[src/rtl/vm_pkg.sv]
// Shared vending-machine definitions: coin denomination encoding, coin values
// and the change dispenser state type.
package vm_pkg;

   localparam logic [1:0] DEN_1  = 2'd0;
   localparam logic [1:0] DEN_5  = 2'd1;
   localparam logic [1:0] DEN_10 = 2'd2;
   localparam logic [1:0] DEN_50 = 2'd3;

   localparam int VAL_1  = 1;
   localparam int VAL_5  = 5;
   localparam int VAL_10 = 10;
   localparam int VAL_50 = 50;

   typedef enum logic [2:0] {
      ST_IDLE   = 3'd0,
      ST_SELECT = 3'd1,
      ST_EJECT  = 3'd2,
      ST_DONE   = 3'd3,
      ST_FAULT  = 3'd4
   } state_e;

endpackage

[src/rtl/coin_stock.sv]
// Four per-denomination coin counters with saturating load, single-coin
// decrement and an empty flag per counter.
module coin_stock
   import vm_pkg::*;
#(
   parameter int STOCK_W    = 8,
   parameter int INIT_STOCK = 20
) (
   input  logic                     clock,
   input  logic                     reset,
   input  logic                     load_en_i,
   input  logic [1:0]               load_sel_i,
   input  logic [STOCK_W-1:0]       load_count_i,
   input  logic                     dec_en_i,
   input  logic [1:0]               dec_sel_i,
   output logic [3:0][STOCK_W-1:0]  stock_o,
   output logic [3:0]               stock_empty_o
);

   localparam logic [STOCK_W:0] MAX_CNT = {1'b0, {STOCK_W{1'b1}}};

   logic [3:0][STOCK_W-1:0] stock_q, stock_d;
   logic [3:0][STOCK_W:0]   sum;

   // One extra bit of headroom lets load and decrement net out before saturating.
   always_comb begin
      sum     = '0;
      stock_d = stock_q;
      for (int i = 0; i < 4; i++) begin
         sum[i] = {1'b0, stock_q[i]};
         if (load_en_i && (load_sel_i == 2'(i)))
            sum[i] = sum[i] + {1'b0, load_count_i};
         if (dec_en_i && (dec_sel_i == 2'(i)))
            sum[i] = sum[i] - {{STOCK_W{1'b0}}, 1'b1};
         stock_d[i] = (sum[i] > MAX_CNT) ? MAX_CNT[STOCK_W-1:0] : sum[i][STOCK_W-1:0];
      end
   end

   always_ff @(posedge clock) begin
      if (reset) begin
         for (int i = 0; i < 4; i++)
            stock_q[i] <= STOCK_W'(INIT_STOCK);
      end else begin
         stock_q <= stock_d;
      end
   end

   always_comb begin
      stock_empty_o = '0;
      for (int i = 0; i < 4; i++)
         stock_empty_o[i] = (stock_q[i] == '0);
   end

   assign stock_o = stock_q;

endmodule

[src/rtl/change_dispenser.sv]
// Pays a refund out one coin at a time over a hopper handshake, greedy over
// 50/10/5/1, faulting with the unpaid remainder when stock runs short.
module change_dispenser
   import vm_pkg::*;
#(
   parameter int AMT_W      = 16,
   parameter int STOCK_W    = 8,
   parameter int INIT_STOCK = 20
) (
   input  logic               clock,
   input  logic               reset,
   input  logic               amt_valid,
   input  logic [AMT_W-1:0]   amt_data,
   output logic               amt_ready,
   output logic               eject_valid,
   output logic [1:0]         eject_sel,
   input  logic               eject_ack,
   input  logic               load_en,
   input  logic [1:0]         load_sel,
   input  logic [STOCK_W-1:0] load_count,
   output logic [3:0]         stock_empty,
   output logic               busy,
   output logic               done,
   output logic               fault,
   output logic [AMT_W-1:0]   owed,
   input  logic               fault_clr
);

   state_e                  state_q, state_d;
   logic [AMT_W-1:0]        rem_q, rem_d;
   logic [1:0]              sel_q, sel_d;
   logic [3:0][STOCK_W-1:0] stock;
   logic                    dec_en;
   logic                    pick_ok;
   logic [1:0]              pick;

   function automatic logic [AMT_W-1:0] den_val(input logic [1:0] d);
      case (d)
         DEN_50:  return AMT_W'(VAL_50);
         DEN_10:  return AMT_W'(VAL_10);
         DEN_5:   return AMT_W'(VAL_5);
         default: return AMT_W'(VAL_1);
      endcase
   endfunction

   coin_stock #(
      .STOCK_W    (STOCK_W),
      .INIT_STOCK (INIT_STOCK)
   ) u_stock (
      .clock         (clock),
      .reset         (reset),
      .load_en_i     (load_en),
      .load_sel_i    (load_sel),
      .load_count_i  (load_count),
      .dec_en_i      (dec_en),
      .dec_sel_i     (sel_q),
      .stock_o       (stock),
      .stock_empty_o (stock_empty)
   );

   // Greedy pick: largest coin that fits the remainder and is still in stock.
   always_comb begin
      pick_ok = 1'b1;
      pick    = DEN_1;
      if ((rem_q >= den_val(DEN_50)) && (stock[DEN_50] != '0))
         pick = DEN_50;
      else if ((rem_q >= den_val(DEN_10)) && (stock[DEN_10] != '0))
         pick = DEN_10;
      else if ((rem_q >= den_val(DEN_5)) && (stock[DEN_5] != '0))
         pick = DEN_5;
      else if ((rem_q >= den_val(DEN_1)) && (stock[DEN_1] != '0))
         pick = DEN_1;
      else
         pick_ok = 1'b0;
   end

   always_comb begin
      state_d = state_q;
      rem_d   = rem_q;
      sel_d   = sel_q;
      dec_en  = 1'b0;
      case (state_q)
         // A zero refund still passes through SELECT, so done always lands
         // 2*N+2 cycles after acceptance.
         ST_IDLE: begin
            if (amt_valid) begin
               rem_d   = amt_data;
               state_d = ST_SELECT;
            end
         end
         ST_SELECT: begin
            if (rem_q == '0) begin
               state_d = ST_DONE;
            end else if (pick_ok) begin
               sel_d   = pick;
               state_d = ST_EJECT;
            end else begin
               state_d = ST_FAULT;
            end
         end
         ST_EJECT: begin
            if (eject_ack) begin
               rem_d   = rem_q - den_val(sel_q);
               dec_en  = 1'b1;
               state_d = ST_SELECT;
            end
         end
         ST_DONE: state_d = ST_IDLE;
         ST_FAULT: begin
            if (fault_clr) begin
               rem_d   = '0;
               state_d = ST_IDLE;
            end
         end
         default: state_d = ST_IDLE;
      endcase
   end

   always_ff @(posedge clock) begin
      if (reset) begin
         state_q <= ST_IDLE;
         rem_q   <= '0;
         sel_q   <= DEN_1;
      end else begin
         state_q <= state_d;
         rem_q   <= rem_d;
         sel_q   <= sel_d;
      end
   end

   assign amt_ready   = (state_q == ST_IDLE);
   assign busy        = (state_q != ST_IDLE);
   assign eject_valid = (state_q == ST_EJECT);
   assign eject_sel   = (state_q == ST_EJECT) ? sel_q : 2'd0;
   assign done        = (state_q == ST_DONE);
   assign fault       = (state_q == ST_FAULT);
   assign owed        = (state_q == ST_FAULT) ? rem_q : '0;

endmodule

[config.mk]
export PLATFORM = asap7
export DESIGN_NAME = change_dispenser
export DESIGN_NICKNAME = d
export VERILOG_FILES = /design/src/rtl/vm_pkg.sv /design/src/rtl/coin_stock.sv /design/src/rtl/change_dispenser.sv
export SDC_FILE = /design/constraint.sdc
export NUM_CORES = 1
export LEC_CHECK = 0
export BUFFER_PORTS_ARGS = -buffer_cell BUFx2_ASAP7_75t_R
export CORE_MARGIN = 2
export CORE_UTILIZATION = 62
export CORNER = TC
export CTS_BUF_LIST = BUFx2_ASAP7_75t_R BUFx4_ASAP7_75t_R BUFx8_ASAP7_75t_R
export CTS_CLUSTER_SIZE = 8
export DETAILED_ROUTE_END_ITERATION = 16
export PLACE_DENSITY = 0.92
export SETUP_SLACK_MARGIN = 2.0
export SYNTH_ARGS = -nofsm -noshare
export SYNTH_HDL_FRONTEND = slang
export SYNTH_SLANG_ARGS = --single-unit
[constraint.sdc]
# times in ps, capacitances in fF
create_clock -name clock -period 670 [get_ports clock]
set_clock_uncertainty 15 [all_clocks]
set_input_delay 100.5 -clock clock [delete_from_list [all_inputs] [get_ports clock]]
set_output_delay 100.5 -clock clock [all_outputs]
set_load 0.5 [all_outputs]
==> run_results.csv, run 1 <==
group,metric,value,unit
worst_setup_path,slowest_stage,"OR4x2",
power,peakVddDrop,1.34,mV
yosys,ys_seq_area_share,18.8,%
layout,nNetsFinal,750,
worst_hold_path,hold_depth,3,
grt,grt_usage,8.51,%
sta,slew_violations,0,
sta,relSlewSlack,33.0,%
power,p_per_area,3510,nW/µm²
clocking,cts_buffers,5,
detailed_routing,ant_nets,0,
yosys,synthDistinctLibCells,48,
yosys,synth_nets,726,
worst_setup_path,start_kind,"primary input",
clocking,cts_root_buffer,"BUFx4",
place,io_buffers,58,
grt,grt_pass1_wl,2790,µm
worst_hold_path,hold_end,"state_q[2]",
layout,antennaDiodeCount,0,
yosys,synth_seq_cells,53,
power,p_leak,75.5,nW
floorplan,io_pins,59,
worst_setup_path,r2r_end,"u_stock.stock_o[2]",
yosys,syn_area,82.2,µm²
sta,fmax,1970,MHz
worst_hold_path,hp-start,"fault_clr",
worst_setup_path,reg2regPathDepth,12,
worst_setup_path,crit_chain,"BUFx2, INVx2, NAND2x1, AO211x2, FAx1, XNOR2x2, AND2x2, XNOR2x2, OR4x1, OR3x1, NOR2x1, XNOR2x2, OR4x2",
layout,layout_commonest_cell,"INVx1",
clocking,clk_pin_slew,29,ps
clocking,cts_setup_buffers,0,
detailed_routing,route.m4.wl,182,µm
yosys,synth-async-reset-ratio,0,%
clocking,cts.sinks,53,
clocking,postCtsHoldBufs,0,
clocking,clock_latency,61,ps
floorplan,coreArea,130,µm²
worst_setup_path,crit_arrival,548,ps
floorplan,die_h,15.5,µm
worst_hold_path,hold_class,"in2reg",
layout,area_delta_synth_final,5.00,%
worst_setup_path,worst-path-buf-inv,2,
yosys,synth_area_per_cell,0.120,µm²
grt,grt_max_degree,27,
grt,gr-total-overflow,0,
grt,grt_pass1_vias,5921,
floorplan,rows,42,
sta,finalSetupTns,0,ps
yosys,postSynthCellCount,687,
clocking,cts_buffer_depth,2,
worst_setup_path,critPathKind,"in2reg",
detailed_routing,via_count,6443,
floorplan,start_util,63.3,%
clocking,tritoncts,"done",
run_status,status,"finished, final reports clean",
yosys,ys.flop_type,"DFFHQNx1",
sta,rsz0062_at_grt,"no",
detailed_routing,drt-initial-drc-count,173,
worst_setup_path,crit_path_start,"load_count[2]",
yosys,yosysTopAreaCellShare,18.8,%
clocking,h-tree-depth,2,
sta,finalCritPeriodShare,75.6,%
detailed_routing,vias_per_cell,8.09,
worst_setup_path,critPathTopFamily,"simple AND/OR/NAND/NOR gates",
worst_setup_path,critPathMaxFanout,12,
floorplan,die_x,15.5,µm
worst_setup_path,endpoint_kind,"flip-flop",
detailed_routing,m2_length,665,µm
floorplan,floorplan.die_area,241,µm²
detailed_routing,drc_errors,0,
clocking,cts-resized-gates,0,
worst_setup_path,slowest_delay,45,ps
worst_setup_path,r2r_start,"u_stock.stock_o[1]",
worst_setup_path,ff2ff_setup_slack,165,ps
job,max_cap_violations,0,
yosys,synthTopCellsByArea,"DFFHQNx1 19%, XNOR2x2 11%, AND2x2 5.1%",
layout,layout_common_cells,"62 x INVx1, 58 x BUFx2, 56 x XNOR2x2, 53 x DFFHQNx1, 48 x AND2x2",
yosys,yosys_warnings,1,
detailed_routing,dr_wl_m3,888,µm
layout,final_util,66.5,%
worst_setup_path,crit_top_cell,"XNOR2x2",
sta,setup_violations,0,
yosys,yosys.area.top_type,"DFFHQNx1",
detailed_routing,detail_route.wl_per_cell,2.23,µm
detailed_routing,drtPass1Iterations,4,
worst_setup_path,crit_required,712,ps
layout,drive_gt1_share,40.6,%
sta,final_hold_viol_count,0,
place,gp_routability_congestion,0.577,
detailed_routing,drt_wl_total,1780,µm
sta,worst_pin_slew,215,ps
place,dp_hpwl,1400,µm
sta,period_needed,507,ps
synth_stat cells, types with 2 or more instances:
cell type	instances
OA21x2	29
OR4x1	11
OR2x2	12
OR3x1	21
INVx1	62
MAJx2	16
FAx1	7
AO21x1	44
AOI211x1	6
NOR2x2	2
AO211x2	2
AND3x1	32
AND4x1	25
NAND2x1	40
OAI21x1	5
XNOR2x1	3
OA222x2	2
BUFx2	28
INVx2	6
NAND3x1	4
OAI22x1	6
OA31x2	4
BUFx3	10
OA211x2	20
AO221x1	6
XOR2x2	15
AND5x1	13
DFFHQNx1	53
AO32x1	12
AND2x2	48
XNOR2x2	56
AO22x1	11
NOR2x1	32
BUFx6f	4
AOI21x1	26
AOI22x1	2
area by class of cell:
| type | instances | area [µm²] |
|---|---|---|
| fillers | 653 | 43.5 |
| inverters | 69 | 3.15 |
| well taps | 84 | 2.45 |
| clock inverters | 2 | 0.160 |
| multi-input cells | 523 | 60.1 |
| flip-flops and latches | 53 | 15.5 |
| repair buffers | 59 | 4.32 |
| clock buffers | 6 | 0.685 |
sequential cells by signal (all words and copies together) (netlist names):
name,cells
rem_q,16
state_q,3
u_stock.stock_o,32
sel_q,2
cells by family after synthesis:
| logic type | Yosys count | synth area share [%] |
|---|---|---|
| buffers and inverters | 111 | 8.09 |
| and+or+nand+nor | 245 | 28.2 |
| AOI/OAI and AO/OA | 181 | 26.1 |
| xor gates and xnor gates | 74 | 14.5 |
| adders and majority gates | 23 | 4.29 |
| DFF | 53 | 18.8 |
routing by layer:
metal	track usage [%]	part of all wire [%]
M2	19.1	37
M7	0	0
M5	1.64	2.3
M4	1.68	10
M3	18.3	50
M6	0	0
report_power, final:
| part | switching (mW) | internal (mW) | total, mW |
|---|---|---|---|
| Clock | 0.0311 | 0.0200 | 0.0511 |
| Sequential | 0.0140 | 0.104 | 0.118 |
| Combinational | 0.0651 | 0.0681 | 0.133 |
worst max-delay path by stage:
| stage | to | cells after the start |
|---|---|---|
| 2_1_floorplan | u_stock.stock_o[2] | 12 |
| 3_3_place_gp | u_stock.stock_o[2] | 13 |
| 3_5_place_dp | u_stock.stock_o[2] | 13 |
| 4_1_cts | u_stock.stock_o[2] | 12 |
| 5_1_grt | u_stock.stock_o[2] | 12 |
| 6_report | u_stock.stock_o[2] | 13 |
through the flow:
stage / setup slack (ps) / cell area, µm² / power [mW] / hold slack [ps] / cells
after floorplan: 154 / 82.2 / 0.242 / 52.9 / 687
after global placement: 115 / 85.5 / 0.251 / 58.0 / 788
after detailed placement: 104 / 85.5 / 0.254 / 60.8 / 788
after CTS: 168 / 86.3 / 0.302 / 50.6 / 796
after global routing: 155 / 86.3 / 0.311 / 48.9 / 796
final: 163 / 86.3 / 0.303 / 51.1 / 796
worst reg2reg max path, stage by stage (launching register included):
cell	delay [ps]
DFFHQNx1	72
INVx1	22
OA211x2	43
AO211x2	33
FAx1	39
XNOR2x2	45
AND2x2	19
XNOR2x2	28
OR4x1	41
OR3x1	44
NOR2x1	17
XNOR2x2	41
OR4x2	45
No activity file was read; power rests on OpenSTA's default activity.
==> run 2, diff against run 1 <==
- CORE_UTILIZATION: 62 -> 56
- PLACE_DENSITY: 0.92 -> 0.89
- clock period: 670 -> 465 ps (I/O delays scaled with it)
==> run 2 against run 1 <==
  * Clock power increased by 41%
  * Flip-flop and latch count is the same
  * Wire length increased by 6.6%
  * Clock-buffer cell count down 1
  * Critical path depth is the same
  * Non-clock buffer count up 54
  * Sequential share of layout area decreased by 0.95 points
  * Via count rose by 4.2%
  * Worst hold slack got worse by 35 ps
  * First-iteration DRC count up 21%
  * Critical path type is now reg2reg
  * Critical endpoint is now u_stock.stock_o[10]
  * Largest power group unchanged
==> run_results.csv, run 2 (synthesis gave the netlist of run 1 again) <==
group,metric,value,unit
floorplan,rows,44,
power,internal_power,0.282,mW
grt,grt_usage,8.51,%
floorplan,io_pins,59,
layout,nNetsFinal,804,
sta,worst_pin_slew,155,ps
clocking,cts_buffer_depth,2,
sta,slew_violations,0,
floorplan,die_h,16.1,µm
worst_setup_path,crit_chain,"INVx1, NAND2x1, MAJx2, MAJx2, FAx1, MAJx2, MAJx2, XNOR2x2, AND2x2, XNOR2x2, AND5x1, XOR2x2, NAND3x1",
grt,grt_pass1_vias,5990,
clocking,clock_latency,64,ps
worst_setup_path,crit_arrival,500,ps
power,total_power,0.448,mW
place,io_buffers,58,
worst_setup_path,start_kind,"flip-flop",
floorplan,floorplan.die_area,260,µm²
job,max_cap_violations,0,
layout,area_delta_synth_final,10.9,%
clocking,clk_pin_slew,31,ps
power,p_per_area,4920,nW/µm²
worst_setup_path,crit_required,500,ps
detailed_routing,via_count,6713,
sta,finalCritPeriodShare,100,%
power,p_sw_share,37.2,%
worst_hold_path,hold_class,"in2reg",
worst_setup_path,slowest_stage,"DFFHQNx1",
power,pwr-share-seq,37.8,%
layout,largest_register_ff_count,32,
layout,layout.area.seq,15.5,µm²
worst_setup_path,crit_top_cell,"MAJx2",
power,comb_power_share,46.1,%
floorplan,die_x,16.1,µm
sta,relSlewSlack,51.5,%
layout,nFillCells,689,
layout,instances_no_fill,854,
layout,multiInputGateArea,60.1,µm²
worst_setup_path,critPathMaxFanout,6,
clocking,tritoncts,"done",
sta,timing.hold.ws,16.4,ps
layout,final_util,63.7,%
detailed_routing,detail_route.wl_per_cell,2.22,µm
detailed_routing,vias_per_cell,7.86,
worst_setup_path,endpoint_kind,"flip-flop",
detailed_routing,drt_wl_total,1890,µm
sta,final_hold_viol_count,0,
clocking,h-tree-depth,2,
grt,gr-total-overflow,0,
clocking,cts_buffers,5,
power,clockPowerShare,16.1,%
sta,period_needed,465,ps
layout,drive_gt1_share,45.0,%
run_status,status,"finished, final reports clean",
clocking,cts.sinks,53,
detailed_routing,drt-initial-drc-count,209,
layout,layout_commonest_cell,"INVx1",
sta,rsz0062_at_grt,"yes",
sta,setup_violations,0,
grt,grt_pass1_wl,2960,µm
worst_setup_path,critPathKind,"reg2reg",
detailed_routing,drtPass1Iterations,4,
clocking,cts_root_buffer,"BUFx4",
clocking,postCtsHoldBufs,0,
sta,fmax,2150,MHz
place,gp_routability_congestion,0.593,
detailed_routing,ant_nets,0,
place,dp_cells,841,
power,peakVddDrop,1.94,mV
floorplan,start_util,57.4,%
power,p_leak,83.6,nW
floorplan,coreArea,143,µm²
worst_setup_path,slowest_delay,68,ps
power,power.switching,0.167,mW
detailed_routing,drc_errors,0,
place,dp_hpwl,1490,µm
layout,layout_common_cells,"60 x INVx1, 58 x BUFx2, 56 x XNOR2x2, 54 x BUFx3, 53 x DFFHQNx1",
layout,antennaDiodeCount,0,
grt,grt_max_degree,25,
run 2: cell type report:
class | instances | area share, %
multi-input cells | 523 | 65.9
flip-flops and latches | 53 | 17.0
repair buffers | 113 | 9.98
inverters | 69 | 3.49
well taps | 88 | 2.82
clock buffers | 5 | 0.560
clock inverters | 3 | 0.288
run 2: critical path, delay by kind of cell (launching register included):
kind | cells | cell delay, ps
DFF | 1 | 68
and+or+nand+nor | 4 | 94
xor gates and xnor gates | 3 | 103
adders and majority gates | 5 | 147
buffers and inverters | 1 | 22
run 2: per-layer routing:
metal,track usage (%),up-vias,wire [µm]
M1,-,2560,-
M4,2.01,36,246
M7,0,-,0
M6,0,0,0
M5,1.16,0,23
M3,18.1,506,964
M2,19.4,3611,660
run 2: power by group through the flow:
stage          Clock (mW)  Sequential, mW  Combinational (mW)
2_1_floorplan           0           0.167               0.182
3_3_place_gp            0           0.174               0.199
3_5_place_dp            0           0.175               0.203
4_1_cts            0.0728           0.169               0.204
5_1_grt            0.0767           0.170               0.215
6_report           0.0723           0.169               0.207
run 2: per-stage QoR:
step	area (µm²)	setup TNS, ps	setup WS (ps)
detailed placement	89.9	-65.0	-12.0
CTS	90.8	0	2.11
global route	91.2	-34.9	-9.42
finish	91.2	0	0.00244
global placement	89.9	-17.9	-5.87
floorplan	82.4	-13.2	-13.2
run 2: final timing paths:
path	from	end	slack, ps	depth (start not counted)
min reg2reg	sel_q[0]	sel_q[0]	58	1
max	u_stock.stock_o[8]	u_stock.stock_o[10]	0.002	13
max reg2reg	u_stock.stock_o[8]	u_stock.stock_o[10]	0.002	13
min	fault_clr	state_q[2]	16	3
run 2: timing repair:
action / CTS / global route
endpoints found under the setup margin: 2 / 11
resized for setup: 0 / 2
pin swaps: 1 / 10
setup buffers: 1 / 4
==> run 3, diff against run 2 <==
- CTS_CLUSTER_SIZE: 8 -> 14
- REMOVE_ABC_BUFFERS: unset -> 1
==> run 3 against run 2 <==
  * Sequential power barely moved
  * Register-to-register slack improved by 6 ps
  * Wire length fell by 2.7%
  * Maximum frequency rose by 1.2%
  * Design area rose by 0.56%
  * Largest power group unchanged
==> run_results.csv, run 3 (synthesis gave the netlist of run 1 again) <==
group,metric,value,unit
grt,grt_use_m3,18.1,%
layout,antennaDiodeCount,0,
grt,grtUsagem4,2.08,%
floorplan,start_util,57.4,%
sta,rsz0062_at_grt,"yes",
worst_setup_path,critPathTopFamily,"simple AND/OR/NAND/NOR gates",
clocking,postCtsHoldBufs,0,
floorplan,io_pins,59,
sta,slew_violations,0,
clocking,cts_buffers,5,
clocking,tritoncts,"done",
grt,grt_usage,8.39,%
layout,nNetsFinal,807,
sta,finalCritPeriodShare,98.8,%
worst_hold_path,hold_depth,3,
worst_setup_path,ff2ff_setup_slack,6,ps
sta,setup_ws,5.55,ps
layout,final_area,91.7,µm²
place,io_buffers,58,
worst_setup_path,crit_chain,"INVx2, OA211x2, AOI211x1, FAx1, OR2x2, AOI221x1, OR4x1, OA21x2, XNOR2x2, OA211x2, AND2x4, XNOR2x1, OR4x1",
detailed_routing,drtPass1Iterations,4,
sta,final_hold_viol_count,0,
grt,grt_pass1_vias,6115,
grt,grt_util_m2,18.7,%
job,max_cap_violations,0,
worst_setup_path,slowest_stage,"DFFHQNx1",
worst_setup_path,critPathKind,"reg2reg",
clocking,h-tree-depth,2,
floorplan,die_x,16.1,µm
floorplan,coreArea,143,µm²
worst_setup_path,reg2regPathDepth,13,
detailed_routing,vias_per_cell,7.78,
place,dp_hpwl,1480,µm
detailed_routing,ant_nets,0,
grt,grt_max_degree,25,
layout,nFillCells,681,
place,pre_cts_ws,-20.7,ps
detailed_routing,drc_errors,0,
layout,multiInputGateArea,60.1,µm²
worst_setup_path,crit_required,510,ps
floorplan,rows,44,
detailed_routing,drt_wl_total,1840,µm
layout,largest_register_ff_count,32,
sta,period_needed,459,ps
power,p_leak,84.2,nW
power,p_per_area,4920,nW/µm²
worst_setup_path,start_kind,"flip-flop",
detailed_routing,via_count,6668,
clocking,cts_buffer_depth,2,
floorplan,die_h,16.1,µm
worst_setup_path,endpoint_kind,"flip-flop",
worst_setup_path,critPathMaxFanout,3,
grt,gr-total-overflow,0,
layout,layout_commonest_cell,"INVx1",
power,peakVddDrop,1.82,mV
worst_setup_path,cp.depth,13,
worst_setup_path,slowest_delay,64,ps
worst_setup_path,crit_arrival,505,ps
clocking,clock_latency,64,ps
layout,layout_common_cells,"61 x INVx1, 58 x BUFx2, 57 x BUFx3, 56 x XNOR2x2, 53 x DFFHQNx1",
run_status,status,"finished, final reports clean",
worst_setup_path,worst-path-buf-inv,1,
layout,drive_gt1_share,45.1,%
grt,gr-max-usage-layer,"M2",
clocking,cts.sinks,53,
detailed_routing,drt-initial-drc-count,215,
sta,worst_pin_slew,172,ps
sta,relSlewSlack,46.4,%
clocking,cts_root_buffer,"BUFx4",
clocking,clk_pin_slew,34,ps
sta,fmax,2180,MHz
place,dpl_cell_area,90.1,µm²
layout,layout.area.seq,15.5,µm²
sta,setup_violations,0,
grt,grt_pass1_wl,2930,µm
detailed_routing,detail_route.wl_per_cell,2.15,µm
place,gp_routability_congestion,0.562,
worst_hold_path,hold_class,"in2reg",
layout,area_delta_synth_final,11.5,%
floorplan,floorplan.die_area,260,µm²
-- run 3: changes by cell type in the layout (fill, tap and decap cells not counted) --
| cell | delta |
|---|---|
| CKINVDCx6p67 | +1 |
| INVx4 | +1 |
| INVx6 | -1 |
| INVx1 | +1 |
| INVx2 | -2 |
| BUFx3 | +3 |
-- run 3: final cells by class --
cell class | instances | share of cell area (%)
Timing Repair Buffer | 116 | 10.2
Tap cell | 88 | 2.80
Clock inverter | 3 | 0.573
Inverter | 69 | 3.45
Clock buffer | 5 | 0.557
Sequential cell | 53 | 16.9
Multi-Input combinational cell | 523 | 65.5
-- run 3: power breakdown --
group	switching [mW]	internal, mW
Sequential	0.0181	0.150
Combinational	0.0992	0.109
Clock	0.0512	0.0239
-- run 3: layer usage --
layer / vias to the layer above / routed length, µm
M1: 2566 / -
M2: 3578 / 649
M3: 498 / 950
M4: 26 / 217
M5: 0 / 24
M6: 0 / 0
M7: - / 0
-- run 3: worst reg2reg max path, stage by stage, from the launching register on --
cell      delay (ps)
DFFHQNx1          64
INVx2             14
OA211x2           28
AOI211x1          26
FAx1              42
OR2x2             33
AOI221x1          22
OR4x1             44
OA21x2            20
XNOR2x2           27
OA211x2           38
AND2x4            22
XNOR2x1           20
OR4x1             40
-- run 3: what timing repair did --
item,in CTS,in global routing
resized for setup,1,0
pin swaps,3,8
setup buffers,3,3
endpoints found under the hold margin,0,0
setup endpoints to repair,2,6
-- run 3: path summary, 6_finish.rpt --
check	start	end
setup / recovery	u_stock.stock_o[16]	u_stock.stock_o[20]
hold / removal	fault_clr	state_q[2]
setup reg to reg	u_stock.stock_o[16]	u_stock.stock_o[20]
hold reg to reg	sel_q[0]	sel_q[0]
-- run 3: per-stage QoR --
stage	TNS, ps	hold WS [ps]	power [mW]	utilization, %	instances
floorplan	-10.7	49.5	0.335	-	645
detailed placement	-107	57.7	0.378	63.0	843
global placement	-35.4	58.7	0.373	63.0	843
finish	0	14.2	0.451	64.1	857
global route	-25.6	8.90	0.465	64.1	857
CTS	0	13.1	0.449	63.9	854
